$ cat src/rtl/wb_pkg.sv
// wb_pkg: shared writeback entry type, source enum and default sizing for wb_arbiter
package wb_pkg;
  typedef struct packed {
    logic [4:0]  rd;
    logic [31:0] data;
  } wb_entry_t;
  typedef enum logic {SRC_ALU, SRC_MEM} wb_src_e;
  localparam int DEF_DEPTH = 2;
  localparam int DEF_STARVE_LIMIT = 4;
endpackage

$ cat src/rtl/wb_fifo.sv
// wb_fifo: power-of-two writeback entry buffer; WB_FWD_EN exposes storage and head for forwarding search
module wb_fifo
  import wb_pkg::*;
#(
  parameter int DEPTH = DEF_DEPTH
) (
  input  logic                     clk,
  input  logic                     reset,
  input  logic                     push,
  input  wb_entry_t                pushData,
  input  logic                     pop,
`ifdef WB_FWD_EN
  output wb_entry_t [DEPTH-1:0]    slots,
  output logic [$clog2(DEPTH)-1:0] head,
`endif
  output logic [$clog2(DEPTH):0]   count,
  output wb_entry_t                peek
);
  localparam int AW = $clog2(DEPTH);
  wb_entry_t [DEPTH-1:0] mem;
  logic [AW-1:0] wrPtr, rdPtr;
  assign peek = mem[rdPtr];
`ifdef WB_FWD_EN
  assign slots = mem;
  assign head = rdPtr;
`endif
  always_ff @(posedge clk)
    if (push) mem[wrPtr] <= pushData;
  // pointers wrap naturally because DEPTH is a power of two
  always_ff @(posedge clk or posedge reset)
    if (reset) begin
      wrPtr <= '0;
      rdPtr <= '0;
      count <= '0;
    end else begin
      wrPtr <= wrPtr + AW'(push);
      rdPtr <= rdPtr + AW'(pop);
      count <= count + (AW+1)'(push) - (AW+1)'(pop);
    end
endmodule

$ cat src/rtl/wb_arbiter.sv
// wb_arbiter: ALU/load writeback arbiter with MEM priority and ALU starvation guard; WB_FWD_EN adds a forwarding search
module wb_arbiter
  import wb_pkg::*;
#(
  parameter int DEPTH = DEF_DEPTH,
  parameter int STARVE_LIMIT = DEF_STARVE_LIMIT
) (
  input  logic        clk,
  input  logic        reset,
  input  logic        alu_valid,
  input  logic [4:0]  alu_rd,
  input  logic [31:0] alu_data,
  output logic        alu_ready,
  input  logic        mem_valid,
  input  logic [4:0]  mem_rd,
  input  logic [31:0] mem_data,
  output logic        mem_ready,
`ifdef WB_FWD_EN
  input  logic [4:0]  fwd_addr,
  output logic        fwd_hit,
  output logic [31:0] fwd_data,
`endif
  output logic        regWrite,
  output logic [4:0]  writeAddr,
  output logic [31:0] writeData
);
  localparam int AW = $clog2(DEPTH);
  localparam int SW = $clog2(STARVE_LIMIT + 1);
  localparam logic [AW:0] FULL = (AW+1)'(DEPTH);
  localparam logic [SW-1:0] LIMIT = SW'(STARVE_LIMIT);
  logic [AW:0] aluCount, memCount;
  wb_entry_t aluPeek, memPeek, winner;
  logic [SW-1:0] starve;
  logic aluWin, memWin, doWrite;
`ifdef WB_FWD_EN
  wb_entry_t [DEPTH-1:0] aluSlots, memSlots;
  logic [AW-1:0] aluHead, memHead, idx;
`endif
  assign alu_ready = !reset && aluCount < FULL;
  assign mem_ready = !reset && memCount < FULL;
  wb_fifo #(.DEPTH(DEPTH)) uAluFifo (
    .clk, .reset,
    .push(alu_valid && alu_ready),
    .pushData(wb_entry_t'{rd: alu_rd, data: alu_data}),
    .pop(aluWin),
`ifdef WB_FWD_EN
    .slots(aluSlots), .head(aluHead),
`endif
    .count(aluCount), .peek(aluPeek)
  );
  wb_fifo #(.DEPTH(DEPTH)) uMemFifo (
    .clk, .reset,
    .push(mem_valid && mem_ready),
    .pushData(wb_entry_t'{rd: mem_rd, data: mem_data}),
    .pop(memWin),
`ifdef WB_FWD_EN
    .slots(memSlots), .head(memHead),
`endif
    .count(memCount), .peek(memPeek)
  );
  always_comb begin
    aluWin = aluCount != '0 && (memCount == '0 || starve == LIMIT);
    memWin = memCount != '0 && !aluWin;
    winner = aluWin ? aluPeek : memPeek;
    doWrite = (aluWin || memWin) && winner.rd != 5'd0;
  end
  // MEM only wins against a waiting ALU while starve < LIMIT, so the increment saturates by construction
  always_ff @(posedge clk or posedge reset)
    if (reset) begin
      regWrite <= 1'b0;
      writeAddr <= '0;
      writeData <= '0;
      starve <= '0;
    end else begin
      regWrite <= doWrite;
      if (doWrite) begin
        writeAddr <= winner.rd;
        writeData <= winner.data;
      end
      starve <= (memWin && aluCount != '0) ? starve + SW'(1) : '0;
    end
`ifdef WB_FWD_EN
  // later matches override earlier ones, so scan oldest to youngest
  always_comb begin
    fwd_hit = 1'b0;
    fwd_data = '0;
    idx = '0;
    if (fwd_addr != 5'd0) begin
      if (regWrite && writeAddr == fwd_addr) begin
        fwd_hit = 1'b1;
        fwd_data = writeData;
      end
      for (int i = 0; i < DEPTH; i++) begin
        idx = memHead + AW'(i);
        if ((AW+1)'(i) < memCount && memSlots[idx].rd == fwd_addr) begin
          fwd_hit = 1'b1;
          fwd_data = memSlots[idx].data;
        end
      end
      for (int i = 0; i < DEPTH; i++) begin
        idx = aluHead + AW'(i);
        if ((AW+1)'(i) < aluCount && aluSlots[idx].rd == fwd_addr) begin
          fwd_hit = 1'b1;
          fwd_data = aluSlots[idx].data;
        end
      end
    end
  end
`endif
endmodule

$ cat config.mk
export PLATFORM = ihp-sg13g2
export DESIGN_NAME = wb_arbiter
export DESIGN_NICKNAME = d
export VERILOG_FILES = /design/src/rtl/wb_pkg.sv /design/src/rtl/wb_fifo.sv /design/src/rtl/wb_arbiter.sv
export SDC_FILE = /design/constraint.sdc
export NUM_CORES = 1
export LEC_CHECK = 0
export ABC_CLOCK_PERIOD_IN_PS = 1300
export BUFFER_PORTS_ARGS = -buffer_cell sg13g2_buf_2
export CAP_MARGIN = 20
export CELL_PAD_IN_SITES_DETAIL_PLACEMENT = 2
export CELL_PAD_IN_SITES_GLOBAL_PLACEMENT = 2
export CORE_MARGIN = 18
export CORE_UTILIZATION = 40
export DETAILED_ROUTE_END_ITERATION = 6
export PLACE_DENSITY = 0.77
export SLEW_MARGIN = 20
export SYNTH_ARGS = -nofsm -noshare
export SYNTH_HDL_FRONTEND = slang
export SYNTH_HIERARCHICAL = 1
export SYNTH_SLANG_ARGS = --single-unit
$ cat constraint.sdc
create_clock -name clk -period 1.3 [get_ports clk]
set_input_delay 0.065 -clock clk [delete_from_list [all_inputs] [get_ports clk]]
set_output_delay 0.065 -clock clk [all_outputs]
set_load 0.01 [all_outputs]
### Word-level counts from Yosys, hierarchy flattened

Index checks and enable logic that the tools add are counted.

* $add $sub $neg: 9
* order comparisons: 8
* equality and inequality tests: 1
* muxes and demuxes: 12
* reductions and logical operators: 18

Operators by type and width (number)
* 2-to-1 mux 37 bit: 7
* bitwise mux 74 bit: 2
* demux 37 bit (select 1 bit): 2
* logical AND 1 bit: 10
* less-than comparator 1 x 2 -> 1 bit, second input constant: 4
* nonzero test 5 bit: 1
* adder 1 bit: 4
* adder 2 x 1 -> 2 bit: 2
* less-than comparator 2 bit, second input constant: 2
* nonzero test 2 bit: 2
* subtractor 2 x 1 -> 2 bit: 2
* adder 3 x 1 -> 3 bit, second input constant: 1
* == test 3 bit, second input constant: 1
* 2-to-1 mux 3 bit: 1
* greater-or-equal comparator 1 bit, second input constant: 2
* logical NOT 1 bit: 2
* logical NOT 2 bit: 1
* logical OR 1 bit: 2

* bits in registers: 197
* input bits: 78
* word-level logic and storage cells: 66

### Logic depth before layout (Yosys ltp)

* depth after elaboration: 7
* gate-level depth with buffers: 9
* depth with buffers taken out: 6

### Cells and area by module

Netlist, hierarchy kept.

Modules (own cells, without submodules)
* wb_fifo: times used 2, cells each 213, area an instance 6308.6 sq um, seq. area each 3821.1 sq um
* wb_arbiter: times used 1, cells each 155, area an instance 3833.8 sq um, seq. area each 2008.5 sq um

### Worst setup path before layout

Ideal clock, no wire load.

* kind: flip-flop to flip-flop
* from: register uAluFifo.rdPtr
* to: register writeAddr[0]
* setup time: 0.122 ns
* arrival time: 1.308 ns
* data required time: 1.178 ns
* slack: -0.130 ns
* cell stages (with the launch flop): 10
* buffers on the path: 4
* period minus slack after synthesis: 1.430 ns
* cell sequence: dfrbpq_1 > buf_4 > buf_8 > mux2_1 > nor4_1 > nand2b_1 > a22oi_1 > buf_8 > buf_16 > mux2_1

RTL lines
* start: declaration: RTL line wb_fifo.sv:21 `logic [AW-1:0] wrPtr, rdPtr;`
* start signal: assignment: RTL line wb_fifo.sv:37 `rdPtr <= rdPtr + AW'(pop);`
* end signal: assignment: RTL line wb_arbiter.sv:77 `writeAddr <= winner.rd;`
* end: declaration: RTL line wb_arbiter.sv:24 `output logic [4:0] writeAddr,`

==> flow_summary.toml <==
[power]
power_leakage_nw = 1358
p_clk_share_pct = 19.5
pwr-share-comb_pct = 31.7
power_density_mw_per_mm2 = 1305
p_sw_mw = 6.032
p_int_mw = 22.14
pwr-share-seq_pct = 48.7
peakVddDrop_uv = 11940
switching_share_pct = 21.41

[critical_path]
critPathRequiredTime_ps = 1550
cp.depth = 8
cp_slowest_stage_delay_ps = 230
endpoint_kind = "register"
crit_fanout = 8
crit_path_end = "writeData[21]"
cp_top_family = "multiplexers"
worst-r2r-cell-count = 8
crit_start = "uMemFifo/rdPtr"
crit_buf_inv = 3
cp_cell_sequence = "mux2_1, nor4_2, nand2b_1, a22oi_1, buf_2, buf_8, buf_16, mux2_1"
reg2reg_from = "uMemFifo/rdPtr"
startpoint_type = "register"
crit_type = "reg -> reg"
regToRegSetupSlack_ps = -70
crit_path_frequent_cell = "mux2_1"
cpMaxStageDelayCell = "dfrbpq_2"
critPathArrivalTime_ps = 1630
r2r_end = "writeData[21]"

[floorplan]
initial_core_util_pct = 40.54
row_count = 53
io_pins = 118
die_h_um = 238.8
die_w_um = 238.8
taps = 0
core_sq_mm = 0.04058
fp.dieArea_sq_mm = 0.05703

[placement]
hpwl_um = 24750
dp_cells = 888
dpl_worst_slack_ps = -182.9
place.gp.congestion = 0.5038
placed_area_sq_mm = 0.01855
numPortBuffers = 117

[detailed_routing]
routed-wl-metal4_um = 267
vias = 5551
drt-total-wl_um = 32660
drc_errors = 0
vias_per_cell = 5.395
first_pass_iters = 4
wl_metal3_um = 13380
highest_layer = "Metal4"
antenna_left = 0
avgRoutedWirePerCell_um = 31.74
drt_iter0_drc = 138
routedLengthmetal2_um = 19020

[timing]
hold_viol = 0
period_share_pct = 105.5
slew_headroom_pct = 87.70
drv_slew = 0
max_freq_ghz = 0.7290
worst_pin_slew_ps = 308.4
clock_skew_ps = 7.202
setup_viol = 35
setup_ws_ps = -71.81
drv_fanout = 1
rsz0062_at_grt = "yes"
fin_hold_ws_ps = 69.31
min_period_ps = 1372

[global_route]
grt_pass1_vias = 6600
grt.total_usage_pct = 7.610
antenna_found_initial = 0
grt_pass1_wl_um = 49800
grt_overflow = 0
grt_start_max_net_pins = 17

[status]
outcome = "finished with violations"
failed_checks = "max-fanout violations, negative setup slack"

[synthesis]
synth_flop_cell = "dfrbpq_1"
syn_area_per_cell_sq_um = 28.32
yosysSeqAreaShare_pct = 58.66
ys_warn_count = 5
synth_area_sq_mm = 0.01645
ys_types = 32
synth_area_leaders = "dfrbpq_1, mux2_1, buf_16"
synth-seq-cells = 197
synth_top_area_share_pct = 58.66
synth_cells = 581
synth_largest_area_cell = "dfrbpq_1"

[final_layout]
nFillCells = 2262
layout-drive-gt1-share_pct = 23.13
diodes = 0
syn2layout_area_growth_pct = 31.25
final_area_sq_mm = 0.02159
final_cells = 1029
fin_nets = 1102
fin_util_pct = 53.21

[job]
cap_violations = 0

[clocking]
clock_latency_ps = 380
cts_buffer_depth = 3
cts.clk_slew.worst_paths_ps = 30
tritoncts = "done"
cts_root_buffer = "buf_8"
numClockSinks = 197
cts_made_buffers = 49
htreeDepth = 5

[worst_hold_path]
hold_path_class = "in -> reg"
## repair_timing
action / 4_1_cts / 5_1_grt
endpoints found under the setup margin: 37 / 37
pin swaps: 2 / 2
hold endpoints to repair: 148 / 1
setup buffers: 7 / 3
hold buffers: 74 / 1
gates resized for setup: 17 / 6
## sequential cells by signal, summed over array words and instances (netlist names)
name,count
regWrite,1
starve,3
uAluFifo/count,2
uAluFifo/mem,74
uAluFifo/rdPtr,1
uAluFifo/wrPtr,1
uMemFifo/count,2
uMemFifo/mem,74
uMemFifo/rdPtr,1
uMemFifo/wrPtr,1
writeAddr,5
writeData,32
## power by group through the flow
| stage | Clock (mW) | Sequential (mW) | Combinational (mW) |
|---|---|---|---|
| floorplan | 0 | 13.4 | 6.61 |
| global placement | 0 | 13.7 | 7.87 |
| detailed placement | 0 | 13.8 | 8.14 |
| CTS | 5.58 | 13.8 | 8.84 |
| global route | 5.85 | 14.0 | 9.64 |
| finish | 5.50 | 13.7 | 8.94 |
## area by class of cell
type	count	area, sq um	share of cell area, %
sequential	197	9654	44.71
multi-input combinational	343	5917	27.40
timing repair buffer	278	3360	15.56
clock buffer	51	1519	7.034
tie	148	1074	4.975
inverter	7	39.92	0.1849
clock inverter	5	27.22	0.1261
## logic make-up after synthesis
kind of cell	count (synthesis)	synth area share [%]
flops	197	58.66
other cells	2	0.08823
mux	292	32.36
simple gates	30	1.798
buf+inv	39	5.415
compound gates	10	0.7049
xor+xnor	11	0.9706
## synth_stat cells, types with 3 or more instances
| library cell | n |
|---|---|
| xnor2_1 | 7 |
| nor2b_1 | 3 |
| buf_4 | 4 |
| buf_8 | 15 |
| inv_1 | 7 |
| mux2_2 | 14 |
| nor2b_2 | 3 |
| nand2b_1 | 3 |
| buf_16 | 9 |
| a22oi_1 | 4 |
| mux2_1 | 278 |
| nor2_1 | 6 |
| dfrbpq_1 | 197 |
| xor2_1 | 4 |
## worst register-to-register path, delay by kind of cell (launching register included)
family                 cells  stage delay [ps]
DFF                        1              230
muxes                      2              350
and+or+nand+nor            2              260
AOI/OAI and AO/OA          1              110
buffers and inverters      3              300
## layer usage
layer,vias up,track usage (%)
Metal5,-,0
Metal4,0,0
Metal3,35,11.48
Metal2,2533,19.88
Metal1,2983,-
## worst min-delay path by stage
stage / start / to / slack [ps] / cells past startpoint
2_1_floorplan: reset / alu_ready / 170 / 1
3_3_place_gp: alu_data[19] / uAluFifo/mem[19] / 260 / 2
3_5_place_dp: alu_rd[2] / uAluFifo/mem[34] / 270 / 2
4_1_cts: reset / uMemFifo/wrPtr / 4 / 2
5_1_grt: mem_valid / uMemFifo/mem[47] / 60 / 4
6_report: mem_valid / uMemFifo/mem[47] / 70 / 4
## through the flow
| step | total power, mW | TNS (ps) |
|---|---|---|
| final | 28.17 | -2039 |
| after global routing | 29.49 | -5416 |
| after CTS | 28.20 | -1616 |
| after detailed placement | 21.96 | -4756 |
| after global placement | 21.54 | -3532 |
| after floorplan | 20.03 | -766.1 |
## layout by cell type (no fill, tap or decap), drive strengths merged, types with 3 or more instances in the layout
| cell | netlist | layout |
|---|---|---|
| nor2b | 6 | 6 |
| nor2 | 6 | 6 |
| dfrbpq | 197 | 197 |
| buf | 32 | 254 |
| mux2 | 292 | 292 |
| tiehi | 2 | 148 |
| nand2b | 4 | 4 |
| and2 | 3 | 3 |
| xnor2 | 7 | 7 |
| xor2 | 4 | 4 |
| dlygate4sd3 | 0 | 75 |
| a22oi | 4 | 4 |
| nand2 | 3 | 3 |
| inv | 7 | 12 |
Power figures use the tool's default switching activity.
